--- src/rtl/bit_population_pkg.sv ---
// Package for the bit population frame statistics stage.
// Holds the width helper functions and the accumulator FSM state type.
package bit_population_pkg;

    typedef enum logic {
        IDLE  = 1'b0,
        ACCUM = 1'b1
    } acc_state_t;

    // Width of a popcount of a w-bit word (values 0..w).
    function automatic int unsigned cnt_width(input int unsigned w);
        return $clog2(w) + 1;
    endfunction

    // Width of a sum of n popcounts of w-bit words; large enough that it never wraps.
    function automatic int unsigned sum_width(input int unsigned w, input int unsigned n);
        return $clog2(w * n + 1);
    endfunction

endpackage

--- src/rtl/bit_population_res_fifo.sv ---
// Two-entry result FIFO with valid/ready read side and no write backpressure.
// Ports:
//   clk_i, arst_n_i   clock, asynchronous active-low reset
//   push_i, push_data_i  write request and data (never stalled)
//   pop_i             read request; ignored while empty
//   val_o             FIFO not empty
//   data_o            head entry; holds the last head value while empty
//   drop_o            push rejected because full with no same-cycle pop
module bit_population_res_fifo #(
    parameter int unsigned DATA_W = 8
)(
    input  logic              clk_i,
    input  logic              arst_n_i,
    input  logic              push_i,
    input  logic [DATA_W-1:0] push_data_i,
    input  logic              pop_i,
    output logic              val_o,
    output logic [DATA_W-1:0] data_o,
    output logic              drop_o
);

    logic [DATA_W-1:0] mem_q [0:1];
    logic [DATA_W-1:0] last_q;
    logic              wr_ptr_q;
    logic              rd_ptr_q;
    logic [1:0]        count_q;
    logic              empty;
    logic              full;
    logic              do_pop;
    logic              do_push;

    assign empty   = (count_q == 2'd0);
    assign full    = (count_q == 2'd2);
    assign do_pop  = pop_i & ~empty;
    // A pop frees the head slot on the same edge, so a full FIFO can still take a push.
    assign do_push = push_i & (~full | do_pop);
    assign drop_o  = push_i & full & ~do_pop;

    assign val_o  = ~empty;
    assign data_o = empty ? last_q : mem_q[rd_ptr_q];

    always_ff @(posedge clk_i or negedge arst_n_i) begin
        if (!arst_n_i) begin
            for (int unsigned i = 0; i < 2; i++) begin
                mem_q[i] <= '0;
            end
            last_q   <= '0;
            wr_ptr_q <= 1'b0;
            rd_ptr_q <= 1'b0;
            count_q  <= 2'd0;
        end else begin
            if (do_push) begin
                mem_q[wr_ptr_q] <= push_data_i;
                wr_ptr_q        <= ~wr_ptr_q;
            end
            if (do_pop) begin
                rd_ptr_q <= ~rd_ptr_q;
            end
            // Track the current head so the outputs hold it once the FIFO drains.
            if (!empty) begin
                last_q <= mem_q[rd_ptr_q];
            end
            case ({do_push, do_pop})
                2'b10:   count_q <= count_q + 2'd1;
                2'b01:   count_q <= count_q - 2'd1;
                default: count_q <= count_q;
            endcase
        end
    end

endmodule

--- src/rtl/bit_population_frame_stats.sv ---
// Frame statistics stage for the bit population counter.
// Groups the per-word popcount stream into frames of FRAME_LEN words (or shorter
// frames closed by flush_i) and reports sum, max, min and word count per frame
// through a 2-entry valid/ready buffer.
// Ports:
//   clk_i, arst_n_i  clock, asynchronous active-low reset
//   data_i           popcount of one word (0..WIDTH), data_val_i qualifies it
//   flush_i          close the current partial frame
//   frame_ready_i    consumer ready; pop on frame_val_o & frame_ready_i
//   clr_ovf_i        clear overflow_o
//   frame_val_o      buffer head valid
//   sum_o/max_o/min_o/words_o  head frame result (held while empty)
//   overflow_o       sticky: a frame result was dropped on a full buffer
module bit_population_frame_stats
    import bit_population_pkg::*;
#(
    parameter  int unsigned WIDTH     = 20,
    parameter  int unsigned FRAME_LEN = 16,
    localparam int unsigned CNT_W     = cnt_width(WIDTH),
    localparam int unsigned SUM_W     = sum_width(WIDTH, FRAME_LEN),
    localparam int unsigned WRD_W     = $clog2(FRAME_LEN + 1)
)(
    input  logic             clk_i,
    input  logic             arst_n_i,
    input  logic [CNT_W-1:0] data_i,
    input  logic             data_val_i,
    input  logic             flush_i,
    input  logic             frame_ready_i,
    input  logic             clr_ovf_i,
    output logic             frame_val_o,
    output logic [SUM_W-1:0] sum_o,
    output logic [CNT_W-1:0] max_o,
    output logic [CNT_W-1:0] min_o,
    output logic [WRD_W-1:0] words_o,
    output logic             overflow_o
);

    localparam int unsigned DATA_W = SUM_W + 2 * CNT_W + WRD_W;

    acc_state_t        state_q, state_d;
    logic [SUM_W-1:0]  sum_q, sum_d;
    logic [CNT_W-1:0]  max_q, max_d;
    logic [CNT_W-1:0]  min_q, min_d;
    logic [WRD_W-1:0]  cnt_q, cnt_d;
    logic              close;
    logic [DATA_W-1:0] res_push;
    logic [DATA_W-1:0] res_head;
    logic              res_drop;

    // *_d are the accumulator values including this cycle's word; a closing
    // frame reports them directly so the closing word is part of the result.
    always_comb begin
        state_d = state_q;
        sum_d   = sum_q;
        max_d   = max_q;
        min_d   = min_q;
        cnt_d   = cnt_q;
        close   = 1'b0;

        if (data_val_i) begin
            if (state_q == IDLE) begin
                sum_d = SUM_W'(data_i);
                max_d = data_i;
                min_d = data_i;
                cnt_d = WRD_W'(1);
            end else begin
                sum_d = sum_q + SUM_W'(data_i);
                if (data_i > max_q) max_d = data_i;
                if (data_i < min_q) min_d = data_i;
                cnt_d = cnt_q + WRD_W'(1);
            end
            state_d = ACCUM;
        end

        if ((data_val_i && (cnt_d == WRD_W'(FRAME_LEN))) || (flush_i && (cnt_d != '0))) begin
            close   = 1'b1;
            state_d = IDLE;
        end
    end

    always_ff @(posedge clk_i or negedge arst_n_i) begin
        if (!arst_n_i) begin
            state_q <= IDLE;
            sum_q   <= '0;
            max_q   <= '0;
            min_q   <= '0;
            cnt_q   <= '0;
        end else begin
            state_q <= state_d;
            sum_q   <= sum_d;
            max_q   <= max_d;
            min_q   <= min_d;
            // word count doubles as the "frame open" indicator, so zero it on close
            cnt_q   <= close ? '0 : cnt_d;
        end
    end

    assign res_push = {sum_d, max_d, min_d, cnt_d};

    bit_population_res_fifo #(
        .DATA_W (DATA_W)
    ) u_res_fifo (
        .clk_i       (clk_i),
        .arst_n_i    (arst_n_i),
        .push_i      (close),
        .push_data_i (res_push),
        .pop_i       (frame_ready_i),
        .val_o       (frame_val_o),
        .data_o      (res_head),
        .drop_o      (res_drop)
    );

    assign {sum_o, max_o, min_o, words_o} = res_head;

    // Set has priority over clear so a drop is never lost.
    always_ff @(posedge clk_i or negedge arst_n_i) begin
        if (!arst_n_i) begin
            overflow_o <= 1'b0;
        end else if (res_drop) begin
            overflow_o <= 1'b1;
        end else if (clr_ovf_i) begin
            overflow_o <= 1'b0;
        end
    end

endmodule

--- config.mk ---
export PLATFORM = ihp-sg13g2
export DESIGN_NAME = bit_population_frame_stats
export DESIGN_NICKNAME = d
export VERILOG_FILES = /design/src/rtl/bit_population_pkg.sv /design/src/rtl/bit_population_res_fifo.sv /design/src/rtl/bit_population_frame_stats.sv
export SDC_FILE = /design/constraint.sdc
export NUM_CORES = 1
export LEC_CHECK = 0
export BUFFER_PORTS_ARGS = -buffer_cell sg13g2_buf_2
export CAP_MARGIN = 20
export CORE_MARGIN = 22
export CORE_UTILIZATION = 59
export DETAILED_ROUTE_END_ITERATION = 10
export PLACE_DENSITY = 0.84
export RECOVER_POWER = 50
export SETUP_SLACK_MARGIN = 0.5
export SLEW_MARGIN = 20
export SYNTH_ARGS = -nofsm -noshare
export SYNTH_HDL_FRONTEND = slang
export SYNTH_SLANG_ARGS = --single-unit
export TNS_END_PERCENT = 10
--- constraint.sdc ---
create_clock -name clk_i -period 1.5 [get_ports clk_i]
set_input_delay 0.225 -clock clk_i [delete_from_list [all_inputs] [get_ports clk_i]]
set_output_delay 0.225 -clock clk_i [all_outputs]
set_load 0.05 [all_outputs]
==> impl_metrics.tcl, run 1 <==
set metrics [dict create \
    outcome "finished with violations" \
    violations "max-fanout violations" \
    route.antenna.remaining_nets 0 \
    synthSimpleGateAreaFrac_pct 12.67 \
    htree_levels 4 \
    numCtsBuffers 17 \
    clkLatencyLatePin_ns 0.34 \
    top_level_ports 40 \
    synthFlopType "sg13g2_dfrbpq_1" \
    globalplace.congestion 0.4694 \
    setup-violations-final 0 \
    cell_with_the_most_instances_after_synthesis "sg13g2_dfrbpq_1" \
    routed_via_density 7.124 \
    cts_max_path_buffers 2 \
    kind_of_capture_point_of_the_worst_setup_path "output port" \
    place_worst_setup_slack_ns -0.01927 \
    combined_area_of_all_synthesized_cells_um2 9742 \
    syn-mean-instance-area_um2 18.81 \
    drc 0 \
    cts.clk_slew.worst_paths_ns 0.04 \
    vias 4716 \
    floorplan.initialDensity_pct 60.94 \
    die_area_um2 29750 \
    final.setup.worst_slack_ns 0.01193 \
    nWellTaps 0 \
    pins_over_their_fanout_limit 1 \
    fraction_of_post_synthesis_cell_area_in_the_top_cell_type_by_area_pct 55.32 \
    fp.dieH_um 172.5 \
    cp_data_arrival_time_ns 1.26 \
    pin_count_of_the_biggest_net_entering_global_routing 17 \
    initial_antenna_violation_count 0 \
    metal3_length_um 8686 \
    total_wire_length_um 22180 \
    root_buffer_selected_by_cts "sg13g2_buf_4" \
    max_cap_violations 0 \
    drt_pass1_iterations 4 \
    ir_drop_uv 15070 \
    seq_area_frac_synth_pct 55.32 \
    grt_usage_pct 8.816 \
    synth_comb_area_leader "compound AO/OA/AOI/OAI gates" \
    num_rows 33 \
    post_synth_xor_area_fraction_pct 0.7451 \
    syn-num-nets 530 \
    synth_top_cells_by_count "110 x sg13g2_dfrbpq_1, 57 x sg13g2_a21oi_1, 54 x sg13g2_o21ai_1, 51 x sg13g2_mux2_1, 42 x sg13g2_nand2_1" \
    cp.required_ns 1.27 \
    first_pass_grt_wire_length_um 29610 \
    timing.max_slew.rel_slack_pct 85.61 \
    post_synth_inst_count 518 \
    antennaDiodeCount 0 \
    total_congestion_overflow 0 \
    critical_path_start_end_classification "reg -> out" \
    yosysUniqueCellTypes 34 \
    power_per_standard_cell_area_nw_per_um2 1163 \
    timing.critical_path.from_type "flip-flop" \
    crit_fanout 5 \
    synth.mux.area_fraction_pct 9.909 \
    yosys_register_bits 110 \
    worst_clock_skew_ns 0.006164 \
    tns_ns 0 \
    post_route_cells_drive_above_1_share_pct 21.15 \
    cellLeakagePower_nw 389.6 \
    grt_pass1_vias 4219 \
    detailed_place_hpwl_um 12620 \
    area_grow_syn2layout_pct 18.49 \
    report.final.slew_viol_count 0 \
    hp-class "in -> reg" \
    core_region_area_um2 15990 \
    timing_worst_slew_pin_value_ns 0.3608 \
    report.final.hold_viol_count 0 \
    synth_compound_gate_area_share_pct 13.76 \
    clock.fmax_mhz 672.0 \
    synth_area_leader_cell "sg13g2_dfrbpq_1" \
    drt_first_iter_violations 394 \
    dr_wl_metal4_um 2464 \
    finalCritPeriodShare_pct 99.20 \
    clock_tree_from_tritoncts "done" \
    setup_repair_after_global_routing_missed_its_margin "true" \
    routed_metal2_length_um 11000 \
    nNetsFinal 674 \
    port_buffers 39 \
    final.min_clock_period_ns 1.488 \
    fp.dieW_um 172.5 \
    synth.yosys.warnings 1 \
    netlist_top_cells_area "sg13g2_dfrbpq_1 55%, sg13g2_mux2_1 9.5%, sg13g2_a21oi_1 5.3%" \
    cts.sink_count 110 \
    wl_per_cell_um 33.50 \
]
[sequential cells by signal, summed over array words and instances (netlist names)]
signal / cells
max_q: 6
u_res_fifo.count_q: 2
sum_q: 9
u_res_fifo.wr_ptr_q: 1
u_res_fifo.rd_ptr_q: 1
cnt_q: 5
u_res_fifo.last_q: 26
min_q: 6
state_q: 1
overflow_o: 1
u_res_fifo.mem_q: 52
[per-stage QoR]
stage                     area, um2  hold WS [ns]  cells  total power (W)  util, %
after floorplan                9785        0.2743    518         0.009161        -
final                         11540       0.02910    662          0.01343    72.21
after detailed placement      10140        0.2840    588          0.01026    63.44
after global routing          11540       0.01220    662          0.01396    72.21
after CTS                     11190       0.02462    640          0.01266    69.97
after global placement        10140        0.2784    588          0.01008    63.44
[critical path: stages (launching register included)]
cell and delay [ns]:
sg13g2_dfrbpq_2 0.22, sg13g2_buf_1 0.08, sg13g2_buf_1 0.10, sg13g2_nor2b_2 0.07, sg13g2_a21oi_2 0.06, sg13g2_o21ai_1 0.21, sg13g2_buf_4 0.19
[final cells by class]
type,instances,area [um2]
clock inverter,2,10.89
sequential,110,5409
multi-input combinational,342,3745
fill,578,4443
inverter,24,130.6
timing repair buffer,167,1856
clock buffer,17,391.9
[routing by layer]
layer | GRT usage (%) | vias up | share of wire [%]
Metal5 | 0 | - | 0.10
Metal4 | 0.3438 | 4 | 11
Metal1 | - | 2146 | -
Metal3 | 12.41 | 364 | 39
Metal2 | 23.95 | 2202 | 50
[power by group]
part,switching [W],internal (W)
Combinational,0.00314,0.00254
Sequential,0.000521,0.00571
Clock,0.000709,0.000810
[what timing repair did]
action                                  in CTS  in global routing
setup buffers                               33                 22
pin swaps                                   12                 18
gates resized for setup                     74                 33
hold buffers                                 0                  0
endpoints found under the setup margin     107                110
[logic make-up (layout without fill, tap and decap cells)]
kind of cell | Yosys count | after routing
and+or+nand+nor | 146 | 146
AOI/OAI and AO/OA | 138 | 138
DFF | 110 | 110
buffers and inverters | 66 | 210
muxes | 53 | 53
xor gates and xnor gates | 5 | 5
[worst paths after layout]
path	slack (ns)	cells past startpoint	startpoint	endpoint
worst max register to register	0.05	7	min_q[0]	u_res_fifo.mem_q[5]
max in group asynchronous	0.68	3	arst_n_i	u_res_fifo.mem_q[1]
worst min register to register	0.30	2	u_res_fifo.last_q[14]	u_res_fifo.last_q[14]
worst max-delay path	0.01	6	u_res_fifo.rd_ptr_q	sum_o[5]
min in group asynchronous	0.19	1	arst_n_i	u_res_fifo.count_q[0]
worst min-delay path	0.03	2	flush_i	cnt_q[4]
[layout by cell type (no fill, tap or decap), types with 3 or more instances in the layout]
master,instances
sg13g2_a221oi_1,5
sg13g2_nand2_1,41
sg13g2_nor2b_2,12
sg13g2_buf_1,96
sg13g2_inv_1,26
sg13g2_nor2_1,31
sg13g2_nor2_2,4
sg13g2_a22oi_1,13
sg13g2_xor2_1,3
sg13g2_a21oi_1,43
sg13g2_o21ai_1,54
sg13g2_mux2_1,51
sg13g2_nand2b_1,7
sg13g2_dfrbpq_2,11
sg13g2_buf_2,29
sg13g2_a21oi_2,16
sg13g2_nor3_1,8
sg13g2_buf_4,21
sg13g2_buf_16,4
sg13g2_a21o_1,6
sg13g2_and2_1,5
sg13g2_buf_8,34
sg13g2_dfrbpq_1,99
sg13g2_nor2b_1,18
sg13g2_nand3_1,7
No activity file was read; power rests on OpenSTA's default activity.
==> run 2, diff against run 1 <==
REMOVE_ABC_BUFFERS = 1   (was unset)
==> run 2 against run 1 <==
Compared with the run above:
- the run ends with max-fanout violations, negative setup slack unresolved
- sequential share of layout area is 2.0 points lower
- clock power is 3% lower
- highest routed layer unchanged
- clock skew is 0.0013 ns lower
- routed wire length is 15% lower
- utilization is 3.3 points higher
- critical path type is now reg -> reg
- global-route usage is 0.87 points lower
- critical path depth is 8 higher
==> impl_metrics.tcl, run 2 (same netlist as run 1, synthesis figures left out) <==
set metrics [dict create \
    routed_via_density 6.502 \
    dpl_cell_area_um2 10190 \
    timing.critical_path.from_type "flip-flop" \
    worstReg2RegEnd "u_res_fifo.last_q[19]" \
    post_cts_hold_buffer_count 0 \
    initial_antenna_violation_count 0 \
    cts_max_path_buffers 2 \
    globalplace.congestion 0.4872 \
    crit_path_max_incr_delay_ns 0.24 \
    layout_commonest_cell "sg13g2_dfrbpq_1" \
    ir_drop_uv 11570 \
    cp_data_arrival_time_ns 1.77 \
    seq_area_um2 5411 \
    grt_usage_pct 7.946 \
    crit_fanout 8 \
    power_per_standard_cell_area_nw_per_um2 1117 \
    timing.max_slew.rel_slack_pct 87.22 \
    whs_endpoint "cnt_q[4]" \
    n_fill_cell 619 \
    total_congestion_overflow 0 \
    nNetsFinal 673 \
    vias 4298 \
    detailed_place_hpwl_um 11980 \
    cp.required_ns 1.73 \
    top_level_ports 40 \
    largest-register "u_res_fifo.mem_q" \
    final.setup.worst_slack_ns -0.04406 \
    hp-class "in -> reg" \
    metal3_length_um 7361 \
    wl_per_cell_um 28.40 \
    drt_first_iter_violations 274 \
    worstHoldStart "flush_i" \
    grt_pass1_vias 4183 \
    routed_metal2_length_um 10270 \
    dr_wl_metal4_um 1129 \
    multiInputGateArea_um2 3883 \
    route.antenna.remaining_nets 0 \
    largest_reg_flops 52 \
    first_pass_grt_wire_length_um 26860 \
    pins_over_their_fanout_limit 1 \
    final.min_clock_period_ns 1.544 \
    clock.fmax_mhz 647.6 \
    violations "max-fanout violations, negative setup slack" \
    finalHoldWorstSlack_ns 0.03228 \
    fp.dieH_um 172.5 \
    core_region_area_um2 15990 \
    cts.clk_slew.worst_paths_ns 0.04 \
    ff2ff_setup_slack_ns -0.04 \
    pin_count_of_the_biggest_net_entering_global_routing 17 \
    total_wire_length_um 18780 \
    cellLeakagePower_nw 358.0 \
    total_power_w 0.01349 \
    critical-path-top-cell-by-count "sg13g2_buf_1" \
    nWellTaps 0 \
    drt_pass1_iterations 4 \
    clock_tree_from_tritoncts "done" \
    numCtsBuffers 17 \
    reg2reg_depth 14 \
    largest_registers "u_res_fifo.mem_q: 52 flops, u_res_fifo.last_q: 26 flops, sum_q: 9 flops" \
    worst_clock_skew_ns 0.004823 \
    final_instance_count_excl_fillers 661 \
    hold-path-cell-count 2 \
    cts.sink_count 110 \
    htree_levels 4 \
    place_inst 587 \
    max_cap_violations 0 \
    outcome "finished with violations" \
    fp.dieW_um 172.5 \
    num_rows 33 \
    cp_slowest_cell "sg13g2_dfrbpq_2" \
    kind_of_capture_point_of_the_worst_setup_path "flip-flop" \
    finalCritPeriodShare_pct 102.9 \
    critical_path_start_end_classification "reg -> reg" \
    mostFrequentLayoutCells "98 x sg13g2_dfrbpq_1, 81 x sg13g2_buf_1, 54 x sg13g2_o21ai_1" \
    worstReg2RegStart "u_res_fifo.rd_ptr_q" \
    setup-violations-final 1 \
    drc 0 \
    setup_repair_after_global_routing_missed_its_margin "true" \
    timing_worst_slew_pin_value_ns 0.3205 \
    report.final.hold_viol_count 0 \
    root_buffer_selected_by_cts "sg13g2_buf_4" \
    report.final.slew_viol_count 0 \
    area_grow_syn2layout_pct 23.92 \
    antennaDiodeCount 0 \
    post_route_cells_drive_above_1_share_pct 28.44 \
    die_area_um2 29750 \
    port_buffers 39 \
    clkLatencyLatePin_ns 0.34 \
    cp_cell_sequence "buf_8 -> buf_8 -> a21oi_1 -> o21ai_1 -> buf_1 -> buf_2 -> buf_1 -> buf_1 -> buf_1 -> buf_1 -> buf_1 -> buf_1 -> buf_1 -> buf_1" \
    fin_area_um2 12070 \
    floorplan.initialDensity_pct 60.94 \
    place_worst_setup_slack_ns -0.03480 \
]
==> run 2: cell types whose count changed in the layout (fill, tap and decap cells not counted), sizes merged <==
cell | previous run | this run
buf | 184 | 183
==> run 2: critical path: cells and delay by family (launching register included) <==
kind	cells	cell delay [ns]
flops	1	0.24
buf+inv	12	0.97
compound gates	2	0.22
==> run 2: repair_timing <==
action,4_1_cts,5_1_grt
setup buffers,42,13
gates resized for setup,54,120
pin swaps,10,69
endpoints found under the setup margin,115,113
==> run 2: routing by layer <==
| metal | GRT usage, % | part of all wire (%) | vias up |
|---|---|---|---|
| Metal5 | 0 | 0.085 | - |
| Metal1 | - | - | 2148 |
| Metal3 | 11.41 | 39 | 181 |
| Metal4 | 0.1406 | 6.0 | 4 |
| Metal2 | 21.47 | 55 | 1965 |
==> run 2: area by class of cell <==
class,count,share of cell area [%]
sequential,110,44.82
multi-input combinational,342,32.17
timing repair buffer,166,18.55
clock buffer,17,3.247
inverter,24,1.127
clock inverter,2,0.09018
==> run 2: through the flow <==
step,util (%),TNS (ns)
global placement,63.73,0
finish,75.51,-0.04406
global route,75.51,-0.8408
detailed placement,63.73,-0.2238
CTS,70.05,0
floorplan,-,-49.09
==> run 2: how the worst max path moves through the flow <==
stage / startpoint / end / slack, ns / depth (start not counted)
after global placement: data_i[0] / u_res_fifo.mem_q[47] / 0.03 / 8
after detailed placement: data_i[0] / u_res_fifo.mem_q[48] / -0.03 / 8
after floorplan: u_res_fifo.count_q[1] / u_res_fifo.rd_ptr_q / -0.72 / 4
after CTS: sum_q[0] / u_res_fifo.mem_q[24] / 0.09 / 8
final: u_res_fifo.rd_ptr_q / u_res_fifo.last_q[19] / -0.04 / 14
after global routing: u_res_fifo.rd_ptr_q / u_res_fifo.last_q[19] / -0.15 / 14
==> run 2: where the power goes <==
part / total [W] / switching, W / internal (W)
clock: 0.00148 / 0.000668 / 0.000810
combinational: 0.00584 / 0.00301 / 0.00283
sequential: 0.00617 / 0.000461 / 0.00571
==> run 3, diff against run 2 <==
SLEW_MARGIN = unset   (was 20)
clock period = 1.65 ns   (was 1.5 ns; I/O delays follow)
==> run 3 against run 2 <==
Compared with the run above:
- setup slack improved by 0.20 ns
- hold slack improved by 0.030 ns
- sequential share of layout area increased by 2.2 points
- the run ends with max-fanout violations unresolved
- first-iteration DRC count decreased by 8.0%
- largest cell class unchanged
- utilization decreased by 3.6 points
- critical path depth decreased by 9
- via count decreased by 1.0%
- highest routed layer is now Metal4
- combinational power decreased by 18%
- routed wire length decreased by 7.8%
- total power decreased by 13%
- global-route usage decreased by 0.14 points
- final area decreased by 4.7%
==> impl_metrics.tcl, run 3 (same netlist as run 1, synthesis figures left out) <==
set metrics [dict create \
    detailed_place_hpwl_um 12070 \
    violations "max-fanout violations" \
    finalHoldWorstSlack_ns 0.06226 \
    cts.clk_slew.worst_paths_ns 0.04 \
    grt_pass1_vias 4108 \
    cts.sink_count 110 \
    p_clk_share_pct 11.6 \
    report.final.hold_viol_count 0 \
    finalCritPeriodShare_pct 90.82 \
    pin_count_of_the_biggest_net_entering_global_routing 17 \
    power_per_standard_cell_area_nw_per_um2 1016 \
    setup_repair_after_global_routing_missed_its_margin "true" \
    first_pass_grt_wire_length_um 26430 \
    num_rows 33 \
    core_region_area_um2 15990 \
    clock_tree_from_tritoncts "done" \
    reg2reg_depth 15 \
    cellLeakagePower_nw 372.0 \
    clkLatencyLatePin_ns 0.34 \
    route.antenna.remaining_nets 0 \
    fp.dieH_um 172.5 \
    timing.max_slew.rel_slack_pct 90.88 \
    setup-violations-final 0 \
    mostFrequentLayoutCells "112 x sg13g2_buf_1, 99 x sg13g2_dfrbpq_1, 54 x sg13g2_a21oi_1, 54 x sg13g2_o21ai_1, 51 x sg13g2_mux2_1" \
    final.setup.worst_slack_ns 0.1515 \
    outcome "finished with violations" \
    die_area_um2 29750 \
    nNetsFinal 689 \
    cp.required_ns 1.40 \
    tns_ns 0 \
    final.min_clock_period_ns 1.499 \
    hp-class "in -> reg" \
    total_wire_length_um 17310 \
    grt_usage_pct 7.807 \
    drt_pass1_iterations 4 \
    htree_levels 4 \
    hold-path-cell-count 2 \
    layout_commonest_cell "sg13g2_buf_1" \
    cts_max_path_buffers 2 \
    port_buffers 39 \
    timing_worst_slew_pin_value_ns 0.2287 \
    kind_of_capture_point_of_the_worst_setup_path "output port" \
    seq_area_um2 5409 \
    crit_fanout 7 \
    top_level_ports 40 \
    ir_drop_uv 13240 \
    internal-power_w 0.008111 \
    vias 4253 \
    post_route_cells_drive_above_1_share_pct 17.73 \
    critical_path_start_end_classification "reg -> out" \
    wl_per_cell_um 25.57 \
    netSwitchingPower_w 0.003567 \
    clock.fmax_mhz 667.3 \
    max_cap_violations 0 \
    final_instance_count_excl_fillers 677 \
    floorplan.initialDensity_pct 60.94 \
    numCtsBuffers 17 \
    timing.critical_path.from_type "flip-flop" \
    worst_clock_skew_ns 0.009169 \
    power.share.switching_pct 30.55 \
    largest_registers "u_res_fifo.mem_q: 52 flops, u_res_fifo.last_q: 26 flops, sum_q: 9 flops" \
    multiInputGateArea_um2 3652 \
    area_grow_syn2layout_pct 18.03 \
    place_worst_setup_slack_ns 0.06640 \
    seq_power_share_pct 47.6 \
    fp.dieW_um 172.5 \
    antennaDiodeCount 0 \
    pins_over_their_fanout_limit 1 \
    place_inst 592 \
    combinationalPowerShare_pct 40.9 \
    n_fill_cell 673 \
    cp_data_arrival_time_ns 1.25 \
    initial_antenna_violation_count 0 \
    largest-register "u_res_fifo.mem_q" \
    post_cts_hold_buffer_count 0 \
    globalplace.congestion 0.4904 \
    routed_via_density 6.282 \
    largest_reg_flops 52 \
    root_buffer_selected_by_cts "sg13g2_buf_4" \
    report.final.slew_viol_count 0 \
    nWellTaps 0 \
    drc 0 \
    drt_first_iter_violations 252 \
    total_congestion_overflow 0 \
]
[run 3: cell count changes in the layout (fill, tap and decap cells not counted), moves of 3 or more]
cell / delta
sg13g2_buf_1: +31
sg13g2_a21oi_1: +23
sg13g2_a21oi_2: -23
sg13g2_nor2_1: +11
sg13g2_nor2_2: -11
sg13g2_buf_8: -10
sg13g2_nor2b_1: +8
sg13g2_nor2b_2: -8
sg13g2_buf_16: -7
sg13g2_buf_2: +7
sg13g2_buf_4: -5
sg13g2_nor3_1: +3
sg13g2_nor3_2: -3
[run 3: worst max-delay path, stage by stage, from the launching register on]
cell,delay (ns)
sg13g2_dfrbpq_1,0.22
sg13g2_buf_8,0.11
sg13g2_buf_1,0.12
sg13g2_a21oi_1,0.11
sg13g2_o21ai_1,0.17
sg13g2_buf_4,0.18
[run 3: power by group through the flow]
stage	clock (W)	sequential (W)	combinational, W
2_1_floorplan	0	0.00556	0.00252
3_3_place_gp	0	0.00555	0.00361
3_5_place_dp	0	0.00559	0.00374
4_1_cts	0.00137	0.00554	0.00460
5_1_grt	0.00145	0.00563	0.00513
6_report	0.00135	0.00555	0.00478
[run 3: cell type report]
| type | instances | area share (%) |
|---|---|---|
| clock buffer | 17 | 3.409 |
| timing repair buffer | 182 | 16.54 |
| inverter | 24 | 1.152 |
| clock inverter | 2 | 0.09468 |
| multi-input combinational | 342 | 31.77 |
| sequential | 110 | 47.04 |
[run 3: final timing paths]
check / to / from / slack [ns]
hold / removal: cnt_q[4] / flush_i / 0.06
min in group asynchronous: u_res_fifo.mem_q[2] / arst_n_i / 0.24
setup reg to reg: u_res_fifo.last_q[14] / u_res_fifo.rd_ptr_q / 0.18
hold reg to reg: u_res_fifo.last_q[0] / u_res_fifo.last_q[0] / 0.30
setup / recovery: min_o[1] / u_res_fifo.rd_ptr_q / 0.15
max in group asynchronous: u_res_fifo.mem_q[31] / arst_n_i / 0.86
[run 3: what timing repair did]
action,in CTS,in global routing
pin swaps,13,9
endpoints found under the setup margin,103,106
setup buffers,43,23
resized for setup,59,28
[run 3: stage by stage]
step,power (W),util [%],instance area [um2]
after floorplan,0.008074,-,9132
after global placement,0.009168,63.45,10140
after detailed placement,0.009332,63.45,10140
after CTS,0.01152,70.16,11220
after global routing,0.01220,71.92,11500
final,0.01168,71.92,11500
[run 3: per-layer routing]
layer   up-vias  global-route usage [%]  wire length [um]
Metal1     2179                       -                 -
Metal2     1958                   21.00              9651
Metal3      116                   11.38              6974
Metal4        0                       0               685
Metal5        -                       0                 0
